<file path="config.mk">
export PLATFORM = asap7
export DESIGN_NAME = cordic_issue_sched
export DESIGN_NICKNAME = d
export VERILOG_FILES = /design/src/rtl/cordic_issue_sched_pkg.sv /design/src/rtl/cordic_issue_sched_sync_fifo.sv /design/src/rtl/cordic_issue_sched.sv
export SDC_FILE = /design/constraint.sdc
export NUM_CORES = 1
export LEC_CHECK = 0
export BUFFER_PORTS_ARGS = -buffer_cell BUFx2_ASAP7_75t_R
export CAP_MARGIN = 10
export CORE_MARGIN = 1.5
export CORE_UTILIZATION = 53
export CORNER = BC
export CTS_BUF_LIST = BUFx2_ASAP7_75t_R
export DETAILED_ROUTE_END_ITERATION = 7
export GPL_ROUTABILITY_DRIVEN = 0
export PLACE_DENSITY = 0.84
export SETUP_SLACK_MARGIN = 30.0
export SYNTH_ARGS = -nofsm -noshare
export SYNTH_HDL_FRONTEND = slang
export SYNTH_SLANG_ARGS = --single-unit
</file>
<file path="constraint.sdc">
# times in ps, capacitances in fF
create_clock -name i_clk -period 220 [get_ports i_clk]
set_input_delay 11 -clock i_clk [delete_from_list [all_inputs] [get_ports i_clk]]
set_output_delay 11 -clock i_clk [all_outputs]
set_load 2 [all_outputs]
</file>
<file path="src/rtl/cordic_issue_sched_pkg.sv">
// Shared types and defaults for the CORDIC issue scheduler slice.
package pkg_msg;

  localparam int SCHED_FIFO_DEPTH = 8;
  localparam int SCHED_CREDITS    = 8;
  localparam int THETA_W          = 48;
  localparam int CNT_W            = 4;

  typedef enum logic [1:0] {
    SCHED_IDLE  = 2'd0,
    SCHED_ISSUE = 2'd1,
    SCHED_STALL = 2'd2
  } sched_state_t;

endpackage

</file>
<file path="src/rtl/cordic_issue_sched_sync_fifo.sv">
// Synchronous FIFO with flush; head word is visible combinationally on o_data.
module sync_fifo #(
  parameter int WIDTH = 48,
  parameter int DEPTH = 8
) (
  input  logic                     i_clk,
  input  logic                     i_rst_n,
  input  logic                     i_flush,
  input  logic                     i_push,
  input  logic                     i_pop,
  input  logic [WIDTH-1:0]         i_data,
  output logic [WIDTH-1:0]         o_data,
  output logic                     o_full,
  output logic                     o_empty,
  output logic [$clog2(DEPTH):0]   o_level
);

  localparam int PW = $clog2(DEPTH);
  localparam int LW = PW + 1;

  logic [WIDTH-1:0] mem_q [DEPTH];
  logic [PW-1:0]    wr_ptr_q, wr_ptr_d;
  logic [PW-1:0]    rd_ptr_q, rd_ptr_d;
  logic [LW-1:0]    level_q, level_d;
  logic             push_ok;
  logic             pop_ok;

  // A push into a full FIFO is still accepted when the head leaves in the same cycle.
  assign pop_ok  = i_pop && !o_empty && !i_flush;
  assign push_ok = i_push && !i_flush && (!o_full || pop_ok);

  always_comb begin
    wr_ptr_d = wr_ptr_q;
    rd_ptr_d = rd_ptr_q;
    level_d  = level_q;
    if (push_ok) begin
      wr_ptr_d = wr_ptr_q + PW'(1);
    end
    if (pop_ok) begin
      rd_ptr_d = rd_ptr_q + PW'(1);
    end
    unique case ({push_ok, pop_ok})
      2'b10:   level_d = level_q + LW'(1);
      2'b01:   level_d = level_q - LW'(1);
      default: level_d = level_q;
    endcase
    if (i_flush) begin
      wr_ptr_d = '0;
      rd_ptr_d = '0;
      level_d  = '0;
    end
  end

  always_ff @(posedge i_clk) begin
    if (!i_rst_n) begin
      wr_ptr_q <= '0;
      rd_ptr_q <= '0;
      level_q  <= '0;
    end else begin
      wr_ptr_q <= wr_ptr_d;
      rd_ptr_q <= rd_ptr_d;
      level_q  <= level_d;
    end
  end

  always_ff @(posedge i_clk) begin
    if (push_ok) begin
      mem_q[wr_ptr_q] <= i_data;
    end
  end

  assign o_data  = mem_q[rd_ptr_q];
  assign o_empty = (level_q == '0);
  assign o_full  = (level_q == LW'(DEPTH));
  assign o_level = level_q;

endmodule

</file>
<file path="src/rtl/cordic_issue_sched.sv">
// Queues angle words and issues them to the CORDIC core, one per cycle,
// limited by downstream result-buffer credits and the pipeline enable.
module cordic_issue_sched
  import pkg_msg::*;
#(
  parameter int FIFO_DEPTH = SCHED_FIFO_DEPTH,
  parameter int CREDITS    = SCHED_CREDITS
) (
  input  logic               i_clk,
  input  logic               i_rst_n,
  input  logic [THETA_W-1:0] i_theta,
  input  logic               i_theta_valid,
  input  logic               i_flush,
  input  logic               i_pipeline_en,
  input  logic               i_result_pop,
  output logic               o_cordic_start,
  output logic [THETA_W-1:0] o_cordic_theta,
  output logic [CNT_W-1:0]   o_fifo_level,
  output logic [CNT_W-1:0]   o_credit,
  output logic               o_overflow,
  output logic               o_credit_err,
  output logic               o_busy
);

  localparam int LW = $clog2(FIFO_DEPTH) + 1;
  localparam logic [CNT_W-1:0] CREDIT_MAX = CNT_W'(CREDITS);

  sched_state_t       state_q, state_d;
  logic [CNT_W-1:0]   credit_q, credit_d;
  logic               start_q, start_d;
  logic [THETA_W-1:0] theta_q, theta_d;
  logic               ovf_q, ovf_d;
  logic               err_q, err_d;

  logic [THETA_W-1:0] fifo_head;
  logic               fifo_full;
  logic               fifo_empty;
  logic [LW-1:0]      fifo_level;

  logic               issue;
  logic               push_req;
  logic               pop_ok;
  logic               drained;

  assign push_req = i_theta_valid && !i_flush;
  assign pop_ok   = i_result_pop && (credit_q != CREDIT_MAX) && !i_flush;
  assign issue    = (state_q != SCHED_STALL) && !fifo_empty && (credit_q != '0)
                    && i_pipeline_en && !i_flush;
  assign drained  = fifo_empty || (issue && (fifo_level == LW'(1)));

  sync_fifo #(
    .WIDTH (THETA_W),
    .DEPTH (FIFO_DEPTH)
  ) u_fifo (
    .i_clk   (i_clk),
    .i_rst_n (i_rst_n),
    .i_flush (i_flush),
    .i_push  (push_req),
    .i_pop   (issue),
    .i_data  (i_theta),
    .o_data  (fifo_head),
    .o_full  (fifo_full),
    .o_empty (fifo_empty),
    .o_level (fifo_level)
  );

  // Issue decisions are registered, so the CORDIC sees start/theta one cycle after the pop.
  always_comb begin
    state_d  = state_q;
    credit_d = credit_q;
    start_d  = issue;
    theta_d  = issue ? fifo_head : theta_q;
    ovf_d    = push_req && fifo_full && !issue;
    err_d    = i_result_pop && (credit_q == CREDIT_MAX) && !i_flush;

    unique case ({pop_ok, issue})
      2'b10:   credit_d = credit_q + CNT_W'(1);
      2'b01:   credit_d = credit_q - CNT_W'(1);
      default: credit_d = credit_q;
    endcase

    unique case (state_q)
      SCHED_IDLE: begin
        if (!fifo_empty) begin
          state_d = i_pipeline_en ? SCHED_ISSUE : SCHED_STALL;
        end
      end
      SCHED_ISSUE: begin
        if (!i_pipeline_en) begin
          state_d = SCHED_STALL;
        end else if (drained && !push_req) begin
          state_d = SCHED_IDLE;
        end
      end
      SCHED_STALL: begin
        if (i_pipeline_en) begin
          state_d = SCHED_ISSUE;
        end
      end
      default: state_d = SCHED_IDLE;
    endcase

    if (i_flush) begin
      state_d  = SCHED_IDLE;
      credit_d = CREDIT_MAX;
      start_d  = 1'b0;
      theta_d  = '0;
      ovf_d    = 1'b0;
      err_d    = 1'b0;
    end
  end

  always_ff @(posedge i_clk) begin
    if (!i_rst_n) begin
      state_q  <= SCHED_IDLE;
      credit_q <= CREDIT_MAX;
      start_q  <= 1'b0;
      theta_q  <= '0;
      ovf_q    <= 1'b0;
      err_q    <= 1'b0;
    end else begin
      state_q  <= state_d;
      credit_q <= credit_d;
      start_q  <= start_d;
      theta_q  <= theta_d;
      ovf_q    <= ovf_d;
      err_q    <= err_d;
    end
  end

  assign o_cordic_start = start_q;
  assign o_cordic_theta = theta_q;
  assign o_fifo_level   = CNT_W'(fifo_level);
  assign o_credit       = credit_q;
  assign o_overflow     = ovf_q;
  assign o_credit_err   = err_q;
  assign o_busy         = !fifo_empty || (credit_q != CREDIT_MAX);

endmodule

</file>
==> flow_metrics.py, run 1 <==
metrics = {
    "power_and_ir_drop": {
        "power_leakage_nw": 273,
        "ir_drop_v": 0.00546,
        "finalPower_mw": 6.02,
        "seqPwrFrac_pct": 56.9,
        "comb_power_share_pct": 12.0,
        "p_per_area_nw_per_um2": 16600,
        "pwr-share-clk_pct": 31.1,
        "p_int_mw": 4.41,
        "p_sw_mw": 1.61,
        "swShare_pct": 26.8,
    },
    "finish": {
        "multiInputGateArea_um2": 143,
        "n_antenna_cell": 0,
        "fillers": 2611,
        "seqCellArea_um2": 132,
        "nets": 3014,
        "drive_gt1_share_pct": 38.6,
        "area_delta_synth_final_pct": 15.6,
    },
    "clock_tree": {
        "clock_sinks": 451,
        "clk_latency_ps": 84,
        "cts_buffers": 78,
        "cts.path.max_buffers": 3,
        "clkTransAtPathRegs_ps": 21,
        "cts_tree": "built",
        "cts-htree-levels": 3,
        "clockRootBuffer": "BUFx2",
    },
    "route": {
        "dr_wl_m3_um": 4090,
        "wirelength_um": 8290,
        "via_per_inst": 8.23,
        "m2_length_um": 2620,
        "drtAntennaViolNets": 0,
        "wire_per_inst_um": 2.60,
        "firstDrtPassIters": 5,
        "dr.first_iter.drc_count": 872,
        "route.detailed.drc": 0,
        "vias": 26300,
        "wl_m4_um": 1330,
    },
    "synthesis": {
        "syn_inst": 2569,
        "yosys.area.top_type": "DFFHQNx1",
        "syn_nets": 2624,
        "synth_cell_types": 35,
        "ys_top_cells_by_count": "INVx1, DFFHQNx1, NAND2x1, OA211x2, AND4x1",
        "syn_area_um2": 314,
        "ys.flop_type": "DFFHQNx1",
        "seq_area_frac_synth_pct": 41.9,
        "ys_seq_elements": 451,
        "netlist_top_cells_area": "DFFHQNx1, OA211x2, AND4x1",
        "ys_warn_count": 1,
        "synth_top_area_share_pct": 41.9,
        "async_flop_share_pct": 0,
        "synth_most_common_cell": "INVx1",
        "postSynthAreaPerCell_um2": 0.122,
    },
    "floorplan": {
        "num_rows": 89,
        "start_util_pct": 53.7,
        "die_w_um": 27.3,
        "fp.dieH_um": 27.3,
        "fp.dieArea_um2": 747,
        "io_pins": 114,
        "core_area_um2": 584,
    },
    "worst_setup_path": {
        "critPathSlowestCell": "DFFHQNx1",
        "crit_path_end_kind": "flop",
        "critPathTopFamily": "buffers and inverters",
        "reg2reg_depth": 9,
        "worstSetupPathType": "reg -> reg",
        "required_ps": 296,
        "crit_start": "u_fifo.o_level[2]",
        "cp.depth": 9,
        "reg2reg_from": "u_fifo.o_level[2]",
        "crit_path_cell_trace": "BUFx3, AND3x1, NAND2x2, BUFx3, AO21x2, BUFx6f, BUFx6f, AND4x1, AO21x2",
        "max_stage_delay_ps": 43,
        "crit_buf_inv": 4,
        "cp_max_fo": 24,
        "crit_path_start_kind": "flop",
        "crit_arrival_ps": 313,
    },
    "timing": {
        "tightest_slew_ps": 154,
        "max_freq_mhz": 4210,
        "setup_slack_ps": -17.4,
        "hold_ws_ps": 7.26,
        "rsz0062_at_grt": "true",
        "clock-skew-final_ps": 8.73,
        "final_max_slew_viol_count": 0,
        "layout_min_cycle_time_ps": 237,
        "hold_viol": 0,
        "finalSetupViolCount": 301,
        "fin_crit_sh_pct": 108,
        "slew_headroom_pct": 51.8,
    },
    "grt": {
        "grt.total_usage_pct": 12.8,
        "grt_max_degree": 95,
        "grt_pass1_wl_um": 12400,
        "overflow": 0,
        "grt_pass1_vias": 23600,
    },
    "min_path": {
        "hold_path_depth": 7,
        "hp-class": "in -> reg",
        "min_from": "i_theta_valid",
    },
    "outcome": {
        "violations": "negative setup slack",
        "status": "finished, violations left",
    },
    "placement": {
        "hpwlAfterDp_um": 4740,
        "io_buffers": 113,
    },
    "job": {
        "cap_violations": 0,
    },
}
worst register-to-register path, delay by kind of cell, from the launching register on:
kind                   cells  stage delay [ps]
buffers and inverters      4               70
flip-flops                 1               43
AND/OR/NAND/NOR            3               75
AO/OA/AOI/OAI              2               42
power by group through the flow:
stage          sequential [mW]  clock [mW]  combinational [mW]
2_1_floorplan             3.53           0               0.463
3_5_place_dp              3.54           0               0.589
5_1_grt                   3.43        1.97               0.753
6_report                  3.43        1.87               0.725
3_3_place_gp              3.54           0               0.579
4_1_cts                   3.43        1.85               0.699
registers in the layout (all words and copies together), names as in the netlist:
signal,flops
o_credit_err,1
o_cordic_theta,48
state_q,2
o_overflow,1
o_cordic_start,1
o_credit,4
u_fifo.mem_q,384
u_fifo.o_level,4
u_fifo.wr_ptr_q,3
u_fifo.rd_ptr_q,3
metrics by stage:
stage,util [%],cell area [um2],worst slack (ps),setup TNS (ps),cells
after detailed placement,55.4,324,-9.03,-620,2752
after global routing,62.1,363,-22.4,-1741,3189
after CTS,61.0,356,-11.9,-95.9,3147
final,62.1,363,-17.4,-1420,3189
after global placement,55.4,324,-6.22,-41.6,2752
after floorplan,-,315,-11.8,-11.8,2569
worst paths after layout:
check             slack, ps                  end
hold reg to reg          45  u_fifo.mem_q[2][34]
hold / removal            7           o_overflow
setup / recovery        -17  u_fifo.mem_q[0][10]
setup reg to reg        -17  u_fifo.mem_q[0][10]
logic make-up (layout without fill, tap and decap cells):
kind of cell	count (synthesis)	count (layout)	share of synthesized area, %
AO/OA/AOI/OAI	667	668	22.2
XOR/XNOR	3	3	0.153
adder cells (fa/ha/maj)	1	1	0.0650
buffers and inverters	707	1148	12.9
flip-flops	451	451	41.9
AND/OR/NAND/NOR	740	740	22.8
layer usage:
metal	vias to the layer above	GRT usage (%)	share of wire (%)
M4	288	3.67	16
M5	10	2.84	3.0
M2	13800	28.9	32
M3	2472	26.7	49
M1	9675	-	-
M6	4	0	0.048
M7	-	0	0.012
cells in the final DEF (no fill, tap or decap), types with 4 or more instances in the layout:
cell and instances:
AND3x4 5, BUFx12f 19, NOR2x1 5, AND2x2 13, AND3x1 14, BUFx2 469, BUFx3 84, NAND2x1 249
INVx1 454, OR4x1 193, DFFHQNx1 448, INVx2 22, BUFx6f 79, AO21x1 218, BUFx4f 8, OA21x2 148
AO21x2 32, AOI211x1 4, NAND2x2 5, OR3x2 4, AOI21x1 6, BUFx10 5, OA211x2 248, AND4x1 240
cell type report:
cell class,instances,share of cell area (%)
clock buffer,111,2.23
clock inverter,21,0.346
inverter,457,5.52
multi-input combinational,1412,39.4
sequential,451,36.3
tap,178,1.43
timing repair buffer,559,14.8
repair_timing:
item	4_1_cts	5_1_grt
setup buffers	21	12
setup endpoints to repair	448	453
resized for setup	82	58
gates cloned	17	10
hold buffers	225	20
pin swaps	11	1
hold endpoints to repair	406	54
Note: power is estimated with default switching activity, not from simulation.
==> run 2, diff against run 1 <==
--- a/config.mk
+++ b/config.mk
@@ -13,8 +13,7 @@
 export CTS_BUF_LIST = BUFx2_ASAP7_75t_R
 export DETAILED_ROUTE_END_ITERATION = 7
 export GPL_ROUTABILITY_DRIVEN = 0
-export PLACE_DENSITY = 0.84
-export SETUP_SLACK_MARGIN = 30.0
+export PLACE_DENSITY = 0.81
 export SYNTH_ARGS = -nofsm -noshare
 export SYNTH_HDL_FRONTEND = slang
 export SYNTH_SLANG_ARGS = --single-unit
==> constraint.sdc (replaced) <==
# times in ps, capacitances in fF
create_clock -name i_clk -period 250 [get_ports i_clk]
set_input_delay 12.5 -clock i_clk [delete_from_list [all_inputs] [get_ports i_clk]]
set_output_delay 12.5 -clock i_clk [all_outputs]
set_load 2 [all_outputs]
==> run 2 against run 1 <==
Compared with the run above: the run still ends with negative setup slack unresolved; critical path depth is 1 lower; worst hold slack about the same; largest cell class unchanged; utilization decreased by 2.1 points; final area decreased by 3.4%; clock-buffer cell count is 4 higher; sequential share of layout area up 1.3 points; combinational power is 14% lower; non-clock buffer count shrank 33; global-route usage is 0.49 points lower; worst setup slack better by 9.1 ps.
==> flow_metrics.py, run 2 (synthesis gave the netlist of run 1 again) <==
metrics = {
    "clock_tree": {
        "cts.path.max_buffers": 3,
        "clock_sinks": 451,
        "cts-htree-levels": 3,
        "cts_tree": "built",
        "clockRootBuffer": "BUFx2",
        "cts_buffers": 78,
        "clk_latency_ps": 84,
        "clkTransAtPathRegs_ps": 21,
    },
    "timing": {
        "max_freq_mhz": 3870,
        "final_max_slew_viol_count": 0,
        "setup_slack_ps": -8.32,
        "hold_viol": 0,
        "slew_headroom_pct": 15.1,
        "fin_crit_sh_pct": 103,
        "finalSetupViolCount": 17,
        "rsz0062_at_grt": "true",
        "clock-skew-final_ps": 7.54,
        "tightest_slew_ps": 272,
        "layout_min_cycle_time_ps": 258,
    },
    "floorplan": {
        "core_area_um2": 584,
        "fp.dieH_um": 27.3,
        "io_pins": 114,
        "fp.dieArea_um2": 747,
        "num_rows": 89,
        "die_w_um": 27.3,
        "start_util_pct": 53.7,
    },
    "finish": {
        "fillers": 2888,
        "area_delta_synth_final_pct": 11.6,
        "largest_reg_flops": 384,
        "layout.cells.non_filler": 3153,
        "nets": 2980,
        "final_cell_mix": "BUFx2, INVx1, DFFHQNx1",
        "final_common_cell": "BUFx2",
        "n_antenna_cell": 0,
        "regMostFlops": "u_fifo.mem_q",
        "drive_gt1_share_pct": 37.4,
        "design_area_um2": 350,
    },
    "route": {
        "m2_length_um": 2520,
        "firstDrtPassIters": 5,
        "wl_m4_um": 1190,
        "wire_per_inst_um": 2.47,
        "dr.first_iter.drc_count": 750,
        "top_layer": "M5",
        "dr_wl_m3_um": 3880,
        "route.detailed.drc": 0,
        "via_per_inst": 8.13,
        "vias": 25600,
        "wirelength_um": 7800,
        "drtAntennaViolNets": 0,
    },
    "job": {
        "cap_violations": 0,
    },
    "worst_setup_path": {
        "r2r_end": "u_fifo.mem_q[0][35]",
        "crit_path_cell_trace": "AND3x1, NAND2x1, AO21x2, BUFx24, AND4x1, BUFx2, AO21x1, BUFx2",
        "reg2reg_depth": 8,
        "reg2reg_from": "u_fifo.o_level[1]",
        "worstSetupPathType": "reg -> reg",
        "crit_path_start_kind": "flop",
        "ff2ff_setup_slack_ps": -8,
        "crit_path_end_kind": "flop",
        "crit_arrival_ps": 334,
        "cp_max_fo": 62,
        "critPathSlowestCell": "DFFHQNx1",
        "cp_common_cell": "BUFx2",
        "required_ps": 326,
        "max_stage_delay_ps": 46,
    },
    "placement": {
        "hpwlAfterDp_um": 4510,
        "place_inst": 2704,
        "dp_worst_setup_slack_ps": 12.8,
        "dpl_cell_area_um2": 318,
        "io_buffers": 113,
    },
    "power_and_ir_drop": {
        "ir_drop_v": 0.00482,
        "power_leakage_nw": 244,
        "pwr-share-clk_pct": 31.1,
        "seqPwrFrac_pct": 57.1,
        "comb_power_share_pct": 11.8,
        "p_sw_mw": 1.39,
        "p_per_area_nw_per_um2": 15100,
        "p_int_mw": 3.89,
        "swShare_pct": 26.4,
    },
    "grt": {
        "grt.total_usage_pct": 12.3,
        "overflow": 0,
        "grt_pass1_vias": 23300,
        "grt_max_degree": 108,
        "grt_pass1_wl_um": 12000,
    },
    "min_path": {
        "min_from": "i_theta[25]",
        "hp-class": "in -> reg",
        "hold_path_depth": 7,
        "worstHoldEndpoint": "u_fifo.mem_q[1][25]",
    },
    "outcome": {
        "status": "finished, violations left",
        "violations": "negative setup slack",
    },
}
## run 2: cell count changes in the layout (fill, tap and decap cells not counted), sizes merged
cell	delta
AO21	-1
INV	-6
BUF	-29
## run 2: timing repair
item	4_1_cts	5_1_grt
setup buffers	0	4
endpoints found under the hold margin	402	12
endpoints found under the setup margin	0	28
gates resized for setup	0	2
hold buffers	308	7
## run 2: worst max-delay path: cells and delay by family (launching register included)
kind / cells / cell delay (ps)
AND/OR/NAND/NOR: 3 / 71
buffers and inverters: 3 / 54
AO/OA/AOI/OAI: 2 / 47
flip-flops: 1 / 46
## run 2: worst max-delay path by stage
stage,endpoint,start,cells past startpoint,slack [ps]
after global placement,o_credit[1],o_credit[2],8,11
after floorplan,o_credit[1],o_credit[2],8,11
after detailed placement,o_credit[1],o_credit[2],8,13
after CTS,u_fifo.mem_q[3][16],u_fifo.o_level[2],9,3
final,u_fifo.mem_q[0][35],u_fifo.o_level[1],8,-8
after global routing,u_fifo.mem_q[2][14],o_credit[2],9,-0.5
## run 2: through the flow
stage          setup TNS (ps)  power [mW]  utilization (%)  hold WS [ps]
2_1_floorplan               0        3.52                -          12.0
3_3_place_gp                0        3.62             54.4          27.3
3_5_place_dp                0        3.63             54.4          27.4
4_1_cts                     0        5.26             59.8         0.764
5_1_grt                -0.490        5.40             60.0       0.00987
6_report                -59.0        5.28             60.0          7.25
## run 2: final cells by class
class | count | area (um2) | area share (%)
timing repair buffer | 526 | 42.3 | 12.1
clock inverter | 15 | 0.962 | 0.275
sequential | 451 | 132 | 37.6
inverter | 457 | 20.0 | 5.71
tap | 178 | 5.19 | 1.48
multi-input combinational | 1411 | 142 | 40.5
clock buffer | 115 | 8.38 | 2.39
## run 2: power by group through the flow
stage                     Combinational, mW  Clock [mW]  Sequential (mW)
final                                 0.624        1.64             3.01
after global routing                  0.652        1.73             3.02
after CTS                             0.616        1.63             3.01
after detailed placement              0.511           0             3.12
after global placement                0.502           0             3.12
after floorplan                       0.407           0             3.11
## run 2: per-layer routing
| layer | up-vias | track usage, % |
|---|---|---|
| M1 | 9603 | - |
| M3 | 2300 | 25.8 |
| M7 | - | 0.0151 |
| M4 | 236 | 2.84 |
| M2 | 13500 | 28.4 |
| M6 | 0 | 0 |
| M5 | 0 | 2.69 |
==> run 3, diff against run 2 <==
--- a/config.mk
+++ b/config.mk
@@ -13,7 +13,7 @@
 export CTS_BUF_LIST = BUFx2_ASAP7_75t_R
 export DETAILED_ROUTE_END_ITERATION = 7
 export GPL_ROUTABILITY_DRIVEN = 0
-export PLACE_DENSITY = 0.81
+export PLACE_DENSITY_LB_ADDON = 0.12
 export SYNTH_ARGS = -nofsm -noshare
 export SYNTH_HDL_FRONTEND = slang
 export SYNTH_SLANG_ARGS = --single-unit
==> run 3 against run 2 <==
Compared with the run above: the run still ends with negative setup slack unresolved; die area unchanged; via count down 0.77%; first-iteration DRC count down 3.3%; non-clock buffer count down 2; worst hold slack better by 2.1 ps; critical endpoint is now u_fifo.mem_q[4][16].
==> flow_metrics.py, run 3 (synthesis gave the netlist of run 1 again) <==
metrics = {
    "floorplan": {
        "io_pins": 114,
        "start_util_pct": 53.7,
        "core_area_um2": 584,
        "fp.dieArea_um2": 747,
        "die_w_um": 27.3,
        "num_rows": 89,
        "fp.dieH_um": 27.3,
    },
    "min_path": {
        "min_from": "i_theta[9]",
        "worstHoldEndpoint": "u_fifo.mem_q[4][9]",
        "hp-class": "in -> reg",
        "hold_path_depth": 7,
    },
    "timing": {
        "fin_crit_sh_pct": 102,
        "finalSetupViolCount": 6,
        "rsz0062_at_grt": "false",
        "clock-skew-final_ps": 7.24,
        "layout_min_cycle_time_ps": 254,
        "tightest_slew_ps": 155,
        "hold_viol": 0,
        "final_max_slew_viol_count": 0,
        "setup_slack_ps": -3.87,
        "max_freq_mhz": 3940,
        "fin_tns_setup_ps": -8.03,
        "slew_headroom_pct": 51.4,
    },
    "clock_tree": {
        "clockRootBuffer": "BUFx2",
        "cts_tree": "built",
        "clkTransAtPathRegs_ps": 21,
        "cts_buffers": 81,
        "clk_latency_ps": 82,
        "cts.path.max_buffers": 3,
        "clock_sinks": 451,
        "cts-htree-levels": 3,
    },
    "grt": {
        "grt.total_usage_pct": 12.6,
        "grt_pass1_vias": 22800,
        "grt_pass1_wl_um": 12100,
        "overflow": 0,
        "grt_max_degree": 125,
    },
    "power_and_ir_drop": {
        "p_int_mw": 3.93,
        "pwr-share-clk_pct": 31.6,
        "comb_power_share_pct": 11.6,
        "swShare_pct": 26.0,
        "power_leakage_nw": 248,
        "seqPwrFrac_pct": 56.8,
        "p_sw_mw": 1.38,
        "ir_drop_v": 0.00340,
        "p_per_area_nw_per_um2": 15100,
        "finalPower_mw": 5.31,
    },
    "worst_setup_path": {
        "crit_path_end_kind": "flop",
        "max_stage_delay_ps": 50,
        "reg2reg_from": "u_fifo.o_level[2]",
        "worstSetupPathType": "reg -> reg",
        "cp_max_fo": 60,
        "critPathSlowestCell": "DFFHQNx1",
        "crit_arrival_ps": 331,
        "r2r_end": "u_fifo.mem_q[4][16]",
        "cp_common_cell": "BUFx2",
        "crit_path_cell_trace": "AND3x1, NAND2x1, AO21x2, BUFx24, AND4x1, BUFx2, AO21x1, BUFx2",
        "crit_path_start_kind": "flop",
        "reg2reg_depth": 8,
        "required_ps": 327,
        "ff2ff_setup_slack_ps": -4,
    },
    "route": {
        "firstDrtPassIters": 4,
        "wirelength_um": 8010,
        "dr.first_iter.drc_count": 725,
        "vias": 25400,
        "drtAntennaViolNets": 0,
        "via_per_inst": 8.06,
        "route.detailed.drc": 0,
        "wire_per_inst_um": 2.54,
    },
    "placement": {
        "hpwlAfterDp_um": 4530,
        "dpl_cell_area_um2": 319,
        "io_buffers": 113,
    },
    "finish": {
        "drive_gt1_share_pct": 37.5,
        "nets": 2981,
        "n_antenna_cell": 0,
        "largest_reg_flops": 384,
        "design_area_um2": 352,
        "regMostFlops": "u_fifo.mem_q",
        "final_common_cell": "BUFx2",
        "area_delta_synth_final_pct": 12.1,
        "final_cell_mix": "BUFx2, INVx1, DFFHQNx1",
        "utilization_pct": 60.3,
    },
    "job": {
        "cap_violations": 0,
    },
    "outcome": {
        "status": "finished, violations left",
        "violations": "negative setup slack",
    },
}
run 3: cell count changes in the layout (fill, tap and decap cells not counted), sizes merged:
cell  delta
BUF      +8
INV      -6
run 3: how the worst max path moves through the flow:
stage                      start                  end  slack, ps  cells past startpoint
3_5_place_dp         o_credit[2]          o_credit[1]         15                      8
4_1_cts        u_fifo.o_level[0]  u_fifo.mem_q[4][20]          3                      8
3_3_place_gp         o_credit[2]          o_credit[1]         15                      8
5_1_grt        u_fifo.o_level[2]  u_fifo.mem_q[1][32]        0.2                      8
2_1_floorplan        o_credit[2]          o_credit[1]         11                      8
6_report       u_fifo.o_level[2]  u_fifo.mem_q[4][16]         -4                      8
run 3: stage by stage:
step	worst slack [ps]	cells	hold slack, ps
6_report	-3.87	3155	9.32
3_3_place_gp	15.0	2710	26.8
3_5_place_dp	14.5	2710	27.0
4_1_cts	2.83	3131	0.854
2_1_floorplan	10.5	2569	12.0
5_1_grt	0.157	3155	0.128
run 3: power groups by stage:
stage	combinational [mW]	sequential [mW]	clock, mW
finish	0.615	3.02	1.68
global route	0.641	3.02	1.78
CTS	0.600	3.02	1.68
detailed placement	0.507	3.12	0
global placement	0.503	3.12	0
floorplan	0.407	3.11	0
run 3: layer usage:
layer	GRT usage [%]	routed length [um]	vias up
M5	2.52	213	0
M7	0	0	-
M2	29.5	3000	13900
M4	2.70	827	244
M1	-	-	9606
M6	0	0	0
M3	26.4	3970	1704
run 3: area by class of cell:
cell class,count,area [um2]
timing repair buffer,524,43.5
clock buffer,125,9.11
sequential,451,132
fill,3178,232
inverter,457,20.0
tap,178,5.19
clock inverter,9,0.612
multi-input combinational,1411,142
run 3: repair_timing:
action,in CTS,in global routing
setup buffers,0,3
gates resized for setup,0,1
endpoints found under the hold margin,403,54
endpoints found under the setup margin,0,20
hold buffers,287,21
run 3: worst max-delay path, delay by kind of cell, from the launching register on:
kind / cells / cell delay [ps]
AND/OR/NAND/NOR: 3 / 69
AO/OA/AOI/OAI: 2 / 51
buffers and inverters: 3 / 56
flip-flops: 1 / 50
